File: config.mk
export PLATFORM = asap7
export DESIGN_NAME = microcode_sequencer
export DESIGN_NICKNAME = d
export VERILOG_FILES = /design/src/rtl/microcode_sequencer.sv
export SDC_FILE = /design/constraint.sdc
export NUM_CORES = 1
export LEC_CHECK = 0
export ABC_AREA = 1
export BUFFER_PORTS_ARGS = -buffer_cell BUFx2_ASAP7_75t_R
export CAP_MARGIN = 20
export CORE_MARGIN = 1
export CORE_UTILIZATION = 28
export CORNER = BC
export DETAILED_ROUTE_END_ITERATION = 6
export MAX_ROUTING_LAYER = M5
export PLACE_DENSITY_LB_ADDON = 0.05
export SYNTH_ARGS = -nofsm -noshare
export SYNTH_HDL_FRONTEND = slang
export SYNTH_SLANG_ARGS = --single-unit
export TNS_END_PERCENT = 10
File: constraint.sdc
# times in ps, capacitances in fF
create_clock -name clk -period 120 [get_ports clk]
set_input_delay 12 -clock clk [delete_from_list [all_inputs] [get_ports clk]]
set_output_delay 12 -clock clk [all_outputs]
set_load 0.5 [all_outputs]
File: src/rtl/microcode_sequencer.sv
// Microstep sequencer: step counter, extended page bit, ROM address, RUN/BRK/HALT.
// Optional SEQ_WATCHDOG_EN traps a step overflow into HALT with fault set.
module microcode_sequencer #(
    parameter int STEP_W   = 3,
    parameter int OPCODE_W = 8,
    parameter int FLAGS_W  = 4
) (
    input  logic                                clk,
    input  logic                                rst,
    input  logic [OPCODE_W-1:0]                 opcode,
    input  logic [FLAGS_W-1:0]                  flags,
    input  logic [31:0]                         control_word,
    input  logic                                resume,
    output logic [FLAGS_W+1+OPCODE_W+STEP_W-1:0] rom_addr,
    output logic [STEP_W-1:0]                   step,
    output logic                                ext_page,
    output logic                                clk_en,
    output logic                                halted,
    output logic                                in_break,
    output logic                                fault
);

    typedef enum logic [1:0] {
        S_RUN  = 2'd0,
        S_BRK  = 2'd1,
        S_HALT = 2'd2
    } state_t;

    localparam logic [STEP_W-1:0] STEP_MAX = {STEP_W{1'b1}};

    state_t            state_q, state_d;
    logic [STEP_W-1:0] step_q, step_d;
    logic              ext_q, ext_d;
    logic              fault_q, fault_d;

    logic cw_step_reset;
    logic cw_step_ext;
    logic cw_halt;
    logic cw_brk;

    assign cw_step_reset = control_word[24];
    assign cw_step_ext   = control_word[25];
    assign cw_halt       = control_word[26];
    assign cw_brk        = control_word[27];

    // Sequencing registers; only rst reaches them while outside RUN.
    always_ff @(posedge clk) begin
        if (rst) begin
            state_q <= S_RUN;
            step_q  <= '0;
            ext_q   <= 1'b0;
            fault_q <= 1'b0;
        end else begin
            state_q <= state_d;
            step_q  <= step_d;
            ext_q   <= ext_d;
            fault_q <= fault_d;
        end
    end

    // Next step/page/state from the current control word and run state.
    always_comb begin
        state_d = state_q;
        step_d  = step_q;
        ext_d   = ext_q;
        fault_d = fault_q;
        unique case (state_q)
            S_RUN: begin
                if (cw_step_reset) begin
                    step_d = '0;
                    ext_d  = 1'b0;
                end else if (cw_step_ext) begin
                    step_d = '0;
                    ext_d  = 1'b1;
`ifdef SEQ_WATCHDOG_EN
                end else if (step_q == STEP_MAX) begin
                    fault_d = 1'b1;
`endif
                end else begin
                    step_d = step_q + 1'b1;
                end
                if (fault_d || cw_halt) begin
                    state_d = S_HALT;
                end else if (cw_brk) begin
                    state_d = S_BRK;
                end
            end
            S_BRK: begin
                if (resume) begin
                    state_d = S_RUN;
                end
            end
            S_HALT: begin
                state_d = S_HALT;
            end
            default: begin
                state_d = S_HALT;
            end
        endcase
`ifndef SEQ_WATCHDOG_EN
        fault_d = 1'b0;
`endif
    end

    assign rom_addr = {flags, ext_q, opcode, step_q};
    assign step     = step_q;
    assign ext_page = ext_q;
    assign clk_en   = (state_q == S_RUN);
    assign halted   = (state_q == S_HALT);
    assign in_break = (state_q == S_BRK);
    assign fault    = fault_q;

endmodule

==> results of run 1 <==
worst max-delay path, delay by kind of cell, from the launching register on:
kind                   cells  cell delay [ps]
DFF                        1               51
buffers and inverters      2               18
and+or+nand+nor            1               19
flip-flops by register name (all words and copies together) (netlist names):
register	cells
ext_page	1
step	3
state_q	2
synth_stat cells, drive strengths merged:
master  instances
TIELO           1
DFFHQN          6
NAND3           2
AOI21           1
INV             8
XOR2            1
AO21            2
OAI21           2
OA21            1
BUF            17
NAND2           1
AND2            2
NOR2            9
NOR3            1
AOI22           1
worst paths after layout:
| check | to | slack [ps] | cells after the start |
|---|---|---|---|
| max | clk_en | -8 | 3 |
| min | state_q[0] | 5 | 4 |
| max reg2reg | step[1] | -7 | 5 |
| min reg2reg | ext_page | 48 | 2 |
through the flow:
stage / setup slack [ps] / hold slack, ps / instance area [µm²] / utilization (%) / setup TNS, ps
2_1_floorplan: -2.93 / 9.72 / 6.04 / - / -3.26
3_3_place_gp: -0.361 / 24.0 / 7.32 / 36.9 / -0.361
3_5_place_dp: -1.70 / 24.0 / 7.32 / 36.9 / -1.70
4_1_cts: -10.7 / 3.96 / 8.22 / 41.5 / -44.0
5_1_grt: -13.2 / 3.96 / 8.38 / 42.3 / -62.6
6_report: -8.29 / 4.71 / 8.38 / 42.3 / -35.1
layout by cell type, fill, tap and decap left out:
cell type	Yosys	routed
AND2x2_ASAP7_75t_R	2	1
AND2x4_ASAP7_75t_R	0	1
AO21x1_ASAP7_75t_R	2	2
AOI21x1_ASAP7_75t_R	1	1
AOI22x1_ASAP7_75t_R	1	1
BUFx2_ASAP7_75t_R	17	21
BUFx3_ASAP7_75t_R	0	6
BUFx6f_ASAP7_75t_R	0	3
DFFHQNx1_ASAP7_75t_R	6	4
DFFHQNx2_ASAP7_75t_R	0	2
INVx1_ASAP7_75t_R	6	5
INVx2_ASAP7_75t_R	1	1
INVx3_ASAP7_75t_R	0	1
INVx4_ASAP7_75t_R	1	1
NAND2x2_ASAP7_75t_R	1	1
NAND3x1_ASAP7_75t_R	2	2
NOR2x1_ASAP7_75t_R	8	7
NOR2x2_ASAP7_75t_R	1	2
NOR3x1_ASAP7_75t_R	1	1
OA21x2_ASAP7_75t_R	1	1
OAI21x1_ASAP7_75t_R	2	2
TIELOx1_ASAP7_75t_R	1	1
XOR2x2_ASAP7_75t_R	1	1
repair_timing:
item | 4_1_cts | 5_1_grt
resized for setup | 4 | 5
pin swaps | 2 | 2
hold buffers | 2 | 0
setup buffers | 3 | 0
setup endpoints to repair | 3 | 7
endpoints found under the hold margin | 1 | 0
power breakdown:
group / internal, µW / switching, µW / total, µW
registers: 82.8 / 4.75 / 87.5
clock network: 43.7 / 29.1 / 72.8
logic: 40.9 / 31.6 / 72.5
total: 167 / 65.4 / 233
metal layers:
metal,wire [µm],up-vias
M6,0,0
M5,10,0
M4,17,28
M7,0,-
M1,-,174
M3,37,23
M2,39,184
logic make-up after synthesis:
family,Yosys count,synth area share (%)
buffers and inverters,25,27.4
and+or+nand+nor,15,27.4
AOI/OAI and AO/OA,7,12.8
DFF,6,29.1
xor gates and xnor gates,1,2.66
other,1,0.726
final cells by class:
type,instances,area (µm²)
clock buffer,4,0.292
fill,143,11.4
inverter,8,0.437
multi-input combinational,23,2.70
sequential,6,1.78
tap,32,0.933
tie,1,0.0437
timing repair buffer,26,2.20
==> flow_summary.ini, run 1 <==
[setup_path]
timing.rr.start = state_q[0]
cell_breakdown_of_the_critical_path = NAND2x2, INVx4, BUFx3
slowest_delay_ps = 51
worst-endpoint-arrival_ps = 116
critPathLaunch = state_q[1]
worst-path-max-fanout = 3
required_ps = 108
crit_path_top_delay_cell = DFFHQNx2_ASAP7_75t_R
kind_of_launch_point_of_the_worst_setup_path = flop
crit_type = flop to primary output
end_kind = primary output

[clocking]
clock_path_buffers = 2
clk_root_buf = BUFx2_ASAP7_75t_R
cts.clk_slew.worst_paths_ps = 11
worstSkewPairLatency_ps = 27
cts.sinks = 6
cts_made_buffers = 3
ctsHtreeMaxLevel = 1
cts_tree = done

[yosys]
synth_warnings = 1
mappedNetlistNets = 102
synth.largest_area_cell = DFFHQNx1_ASAP7_75t_R
netlist-cell-type-count = 18
synth-seq-area-share_pct = 29.1
synth.top_cell.area_share_pct = 29.1
synthCells = 55
mappedNetlistArea_um2 = 6.02
ys_seq_elements = 6
yosys-top-cells-area = DFFHQNx1_ASAP7_75t_R (29%), BUFx2_ASAP7_75t_R (21%), NOR2x1_ASAP7_75t_R (12%), NAND3x1_ASAP7_75t_R (5.3%), INVx1_ASAP7_75t_R (4.4%)
synth_area_per_cell_um2 = 0.109

[outcome]
violated_checks = negative setup slack
status = complete, but fails checks

[drt]
totalWireLength_um = 104
drtPass1Iterations = 2
vias_per_cell = 4.09
detail_route.wl_per_cell_um = 1.04
dr_total_vias = 409
detail_route.iter0.violations = 1
drtAntennaViolNets = 0
post-route-drc-count = 0

[global_route]
grt_usage_pct = 4.36
grt_pass1_vias = 441
m2_usage_pct = 6.39
gr-total-overflow = 0
first_pass_grt_wire_length_um = 177
gr-usage-m3_pct = 5.61
maximum_number_of_pins_on_one_net_before_global_route_repair = 5
grt.busiest_layer = M2
grt_use_m4_pct = 1.96

[placed_design]
portBuffers = 17
estimated_wirelength_of_the_detail_placed_design_um = 87.9
gpl.final_weighted_congestion = 0.518
numPlacedInstances = 91

[timing]
report.final.hold_viol_count = 0
worstMarginPinSlew_ps = 31.2
max-slew-margin-rel_pct = 90.3
post-route-period-util_pct = 107
rsz0062_at_grt = yes
maxClockFrequency_mhz = 7800
finalClockSkew_ps = 1.90
final-setup-viol-count = 6
final_critical_path_setup_slack_ps = -8.29
period_needed_ps = 128
timing.final.max_slew_violations = 0

[min_path]
min_path_type = primary input to flop
hp-start = resume

[floorplan]
ios = 71
die_x_um = 6.64
chipHeight_um = 6.64
rows = 16
core_area_um2 = 19.8
floorplan.initialDensity_pct = 30.4
dieArea_um2 = 44.0

[job]
max_cap_violations = 0

[cells_and_area]
final_layout_size_suffix_gt1_share_pct = 61.8
layout.cells.non_filler = 100
number_of_antenna_repair_diodes = 0
layout.nets = 116
areaGrowthSynthToFinish_pct = 39.2

[power_and_ir_drop]
power_consumption_uw = 233
p_per_area_mw_per_mm2 = 27800
ir_worst_vdd_mv = 6.31
static-leakage-power_uw = 0.00522
Note: power is estimated with default switching activity, not from simulation.
==> inputs of run 2 (changes only) <==
--- a/config.mk
+++ b/config.mk
@@ -9,7 +9,7 @@
 export BUFFER_PORTS_ARGS = -buffer_cell BUFx2_ASAP7_75t_R
 export CAP_MARGIN = 20
 export CORE_MARGIN = 1
-export CORE_UTILIZATION = 28
+export CORE_UTILIZATION = 31
 export CORNER = BC
 export DETAILED_ROUTE_END_ITERATION = 6
 export MAX_ROUTING_LAYER = M5
==> constraint.sdc (replaced) <==
# times in ps, capacitances in fF
create_clock -name clk -period 125 [get_ports clk]
set_input_delay 12.5 -clock clk [delete_from_list [all_inputs] [get_ports clk]]
set_output_delay 12.5 -clock clk [all_outputs]
set_load 1 [all_outputs]
==> run 2 against run 1 <==
The run still ends with negative setup slack unresolved. Worst hold slack got worse by 0.72 ps. Die area shrank 6.8%. Final area down 4.0%. Critical path type unchanged.
==> flow_summary.ini, run 2 (synthesis results as in run 1) <==
[power_and_ir_drop]
p_per_area_mw_per_mm2 = 27500
ir_worst_vdd_mv = 5.26
static-leakage-power_uw = 0.00478

[floorplan]
die_x_um = 6.41
dieArea_um2 = 41.0
rows = 16
floorplan.initialDensity_pct = 31.9
core_area_um2 = 18.9
ios = 71
chipHeight_um = 6.41

[drt]
detail_route.wl_per_cell_um = 1.08
vias_per_cell = 4.43
drtPass1Iterations = 1
totalWireLength_um = 106
detail_route.iter0.violations = 0
dr_total_vias = 434
post-route-drc-count = 0
drtAntennaViolNets = 0

[timing]
max-slew-margin-rel_pct = 90.0
rsz0062_at_grt = yes
finalClockSkew_ps = 1.74
maxClockFrequency_mhz = 7770
worstMarginPinSlew_ps = 32.1
final-setup-viol-count = 4
period_needed_ps = 129
final_critical_path_setup_slack_ps = -3.78
timing.final.max_slew_violations = 0
post-route-period-util_pct = 103
report.final.hold_viol_count = 0
whs_ps = 4.00

[cells_and_area]
final_layout_size_suffix_gt1_share_pct = 60.6
largest_register_ffs = 3
areaGrowthSynthToFinish_pct = 33.6
mostFrequentLayoutCell = BUFx2_ASAP7_75t_R
number_of_antenna_repair_diodes = 0
layout.nets = 114
final-seq-area_um2 = 1.78
layout.cells.most_common_list = BUFx2_ASAP7_75t_R (20), NOR2x1_ASAP7_75t_R (8), BUFx3_ASAP7_75t_R (6), INVx1_ASAP7_75t_R (4), DFFHQNx1_ASAP7_75t_R (4)
combined_area_of_the_multi_input_logic_cells_um2 = 2.58
fill_cells = 130
postLayoutCellArea_um2 = 8.05

[clocking]
clk_root_buf = BUFx2_ASAP7_75t_R
worstSkewPairLatency_ps = 27
clock_path_buffers = 2
ctsHtreeMaxLevel = 1
cts.sinks = 6
cts.clk_slew.worst_paths_ps = 11
cts_tree = done
cts_made_buffers = 3

[setup_path]
worst_setup_path_endpoint = clk_en
critPathLaunch = state_q[0]
timing.rr.start = state_q[0]
reg2reg_to = step[2]
required_ps = 113
worst-path-max-fanout = 2
worst-endpoint-arrival_ps = 116
kind_of_launch_point_of_the_worst_setup_path = flop
regToRegSetupSlack_ps = -0.4
crit_type = flop to primary output
end_kind = primary output
timing.reg2reg.worst_path_depth = 5

[outcome]
status = complete, but fails checks
violated_checks = negative setup slack

[global_route]
gr-usage-m3_pct = 5.94
grt_use_m4_pct = 3.67
grt.busiest_layer = M3
gr-total-overflow = 0
grt_usage_pct = 4.84
grt_pass1_vias = 444
maximum_number_of_pins_on_one_net_before_global_route_repair = 6
first_pass_grt_wire_length_um = 183
m2_usage_pct = 5.87

[placed_design]
dpl-instance-area_um2 = 7.14
placement.setup.worst_slack_ps = 4.57
portBuffers = 17
gpl.final_weighted_congestion = 0.522
estimated_wirelength_of_the_detail_placed_design_um = 89.8

[job]
max_cap_violations = 0

[min_path]
min_path_type = primary input to flop
==> run 2: layout make-up <==
| cell class | count | area share [%] |
|---|---|---|
| Multi-Input combinational cell | 23 | 32.1 |
| Clock buffer | 4 | 3.62 |
| Inverter | 8 | 5.43 |
| Timing Repair Buffer | 24 | 24.6 |
| Tie cell | 1 | 0.543 |
| Tap cell | 32 | 11.6 |
| Sequential cell | 6 | 22.1 |
==> run 2: power by group <==
group | total, µW | switching (µW) | internal (µW)
sequential | 84.3 | 4.84 | 79.4
clock | 72.1 | 30.0 | 42.0
combinational | 64.9 | 30.0 | 34.9
==> run 2: what timing repair did <==
| action | CTS | global route |
|---|---|---|
| pin swaps | 2 | 2 |
| resized for setup | 5 | 2 |
| hold buffers | 2 | 0 |
| setup buffers | 3 | 0 |
| endpoints found under the setup margin | 3 | 9 |
| hold endpoints to repair | 1 | 0 |
==> run 2: worst min path at each step <==
stage	start	to	slack [ps]	cells past startpoint
4_1_cts	control_word[24]	ext_page	3	3
6_report	control_word[24]	ext_page	4	3
2_1_floorplan	rst	state_q[0]	10	1
3_3_place_gp	opcode[7]	rom_addr[10]	25	0
3_5_place_dp	opcode[7]	rom_addr[10]	25	0
5_1_grt	control_word[24]	ext_page	3	3
==> run 2: metrics by stage <==
stage / util [%] / cells / total power, µW / TNS, ps
6_report: 42.6 / 98 / 221 / -7.19
5_1_grt: 42.6 / 98 / 230 / -33.6
4_1_cts: 42.4 / 98 / 223 / -11.1
3_5_place_dp: 37.8 / 89 / 142 / 0
3_3_place_gp: 37.8 / 89 / 142 / 0
2_1_floorplan: - / 55 / 135 / 0
==> run 2: metal layers <==
metal / up-vias / wire (µm)
M7: - / 0
M6: 0 / 0
M5: 0 / 14
M4: 38 / 15
M3: 34 / 40
M2: 192 / 35
M1: 170 / -
==> run 2: critical path, stage by stage, from the launching register on <==
cell and delay, ps:
DFFHQNx2_ASAP7_75t_R 42, BUFx3_ASAP7_75t_R 17, NAND2x2_ASAP7_75t_R 11, INVx4_ASAP7_75t_R 6
BUFx6f_ASAP7_75t_R 12
==> inputs of run 3 (changes only) <==
--- a/config.mk
+++ b/config.mk
@@ -6,7 +6,7 @@
 export NUM_CORES = 1
 export LEC_CHECK = 0
 export ABC_AREA = 1
-export BUFFER_PORTS_ARGS = -buffer_cell BUFx2_ASAP7_75t_R
+export BUFFER_PORTS_ARGS = -buffer_cell BUFx4_ASAP7_75t_R
 export CAP_MARGIN = 20
 export CORE_MARGIN = 1
 export CORE_UTILIZATION = 31
==> constraint.sdc (replaced) <==
# times in ps, capacitances in fF
create_clock -name clk -period 120 [get_ports clk]
set_input_delay 12 -clock clk [delete_from_list [all_inputs] [get_ports clk]]
set_output_delay 12 -clock clk [all_outputs]
set_load 1 [all_outputs]
==> run 3 against run 2 <==
The run still ends with negative setup slack unresolved. Clock power increased by 1%. Global-route usage decreased by 0.16 points. Register-to-register slack worse by 7 ps. Final area rose by 6.9%. Via count down 3.0%. Worst setup slack got worse by 4.4 ps. Final cell count is the same. Critical path type unchanged. Largest cell class unchanged. Largest power group unchanged.
==> flow_summary.ini, run 3 (synthesis results as in run 1) <==
[outcome]
status = complete, but fails checks
violated_checks = negative setup slack

[setup_path]
crit_type = flop to primary output
required_ps = 108
crit_cells = 4
timing.rr.start = state_q[0]
path_delay_family = flip-flops
critPathLaunch = state_q[0]
cell_breakdown_of_the_critical_path = BUFx3, NAND2x2, INVx4, BUFx6f
worst_setup_path_endpoint = clk_en
slowest_delay_ps = 42
crit_path_top_delay_cell = DFFHQNx2_ASAP7_75t_R
kind_of_launch_point_of_the_worst_setup_path = flop
timing.reg2reg.worst_path_depth = 5
critPathBufInv = 3
worst-endpoint-arrival_ps = 116
worst-path-max-fanout = 2
end_kind = primary output
regToRegSetupSlack_ps = -7
reg2reg_to = step[2]

[global_route]
grt_usage_pct = 4.68
grt_pass1_vias = 484
first_pass_grt_wire_length_um = 186
gr-total-overflow = 0
maximum_number_of_pins_on_one_net_before_global_route_repair = 6

[drt]
dr_total_vias = 421
vias_per_cell = 4.30
detail_route.iter0.violations = 1
drtAntennaViolNets = 0
detail_route.wl_per_cell_um = 1.06
m4_wirelength_um = 12
route.layer.m2.wl_um = 36
totalWireLength_um = 104
post-route-drc-count = 0
drtPass1Iterations = 2
wl_m3_um = 43

[min_path]
min_path_type = primary input to flop
hp-start = control_word[27]
min_delay_path_depth = 3

[power_and_ir_drop]
power.sequential.fraction_pct = 36.7
netSwitchingFraction_pct = 27.9
p_per_area_mw_per_mm2 = 27700
power_report.internal_total_uw = 172
fraction_of_power_consumed_by_combinational_cells_pct = 32.7
p_sw_uw = 66.3
pwr-share-clk_pct = 30.6
ir_worst_vdd_mv = 6.14
static-leakage-power_uw = 0.00549

[clocking]
clock_path_buffers = 2
worstSkewPairLatency_ps = 27
cts_made_buffers = 3
clk_root_buf = BUFx2_ASAP7_75t_R
ctsHtreeMaxLevel = 1
cts.sinks = 6
cts.clk_slew.worst_paths_ps = 11
cts_tree = done

[placed_design]
gpl.final_weighted_congestion = 0.502
numPlacedInstances = 90
estimated_wirelength_of_the_detail_placed_design_um = 86.5
portBuffers = 17
placement.setup.worst_slack_ps = 0.562

[timing]
period_needed_ps = 128
finalClockSkew_ps = 1.71
maxClockFrequency_mhz = 7800
report.final.hold_viol_count = 0
final_critical_path_setup_slack_ps = -8.14
max-slew-margin-rel_pct = 90.0
timing.final.max_slew_violations = 0
final-setup-viol-count = 7
rsz0062_at_grt = yes
worstMarginPinSlew_ps = 32.0
post-route-period-util_pct = 107

[floorplan]
dieArea_um2 = 41.0
rows = 16
ios = 71
die_x_um = 6.41
chipHeight_um = 6.41
core_area_um2 = 18.9
floorplan.initialDensity_pct = 31.9

[cells_and_area]
number_of_antenna_repair_diodes = 0
areaGrowthSynthToFinish_pct = 42.8
layout.cells.most_common_list = BUFx4_ASAP7_75t_R (12), NOR2x1_ASAP7_75t_R (8), BUFx2_ASAP7_75t_R (5), BUFx3_ASAP7_75t_R (5)
final_layout_size_suffix_gt1_share_pct = 62.1
layout.nets = 114
mostFrequentLayoutCell = BUFx4_ASAP7_75t_R
layout.cells.non_filler = 98
largest_register_ffs = 3

[job]
max_cap_violations = 0
run 3: how the worst min path moves through the flow:
stage,to
final,state_q[0]
after detailed placement,rom_addr[10]
after global placement,rom_addr[10]
after floorplan,state_q[0]
after CTS,state_q[0]
after global routing,state_q[0]
run 3: layer usage:
| metal | track usage, % | vias to the layer above | part of all wire (%) |
|---|---|---|---|
| M6 | - | 0 | 0 |
| M3 | 6.25 | 25 | 41 |
| M4 | 2.76 | 34 | 12 |
| M1 | - | 170 | - |
| M7 | - | - | 0 |
| M2 | 5.70 | 192 | 35 |
| M5 | 3.35 | 0 | 11 |
run 3: final cells by class:
cell class                      count  area, µm²
Sequential cell                     6       1.78
Tie cell                            1     0.0437
Inverter                            8      0.452
Fill cell                         112       10.3
Multi-Input combinational cell     23       2.58
Tap cell                           32      0.933
Timing Repair Buffer               24       2.52
Clock buffer                        4      0.292
run 3: per-stage QoR:
step / utilization, % / power, µW / hold WS, ps / area (µm²) / TNS, ps
detailed placement: 40.9 / 158 / 24.0 / 7.73 / 0
CTS: 45.2 / 240 / 4.61 / 8.54 / -39.0
finish: 45.5 / 238 / 4.65 / 8.60 / -39.4
global route: 45.5 / 246 / 4.78 / 8.60 / -70.8
global placement: 40.9 / 158 / 24.0 / 7.73 / 0
floorplan: - / 140 / 9.72 / 6.04 / -3.34
run 3: tightest hold or removal path: cells and delay by family:
kind | cells | cell delay [ps]
compound gates | 1 | 7
buf+inv | 1 | 16
simple gates | 1 | 6
run 3: power by group through the flow:
| stage | logic, µW | registers (µW) | clock network [µW] |
|---|---|---|---|
| global placement | 69.4 | 88.8 | 0 |
| detailed placement | 68.9 | 88.9 | 0 |
| CTS | 78.5 | 86.9 | 74.1 |
| floorplan | 49.9 | 90.2 | 0 |
| global route | 81.1 | 87.4 | 77.7 |
| finish | 77.8 | 87.2 | 72.9 |
run 3: what timing repair did:
item,CTS,global route
endpoints found under the hold margin,1,0
setup buffers,3,0
resized for setup,7,4
pin swaps,4,3
setup endpoints to repair,5,12
cloned,0,0
hold buffers,1,0
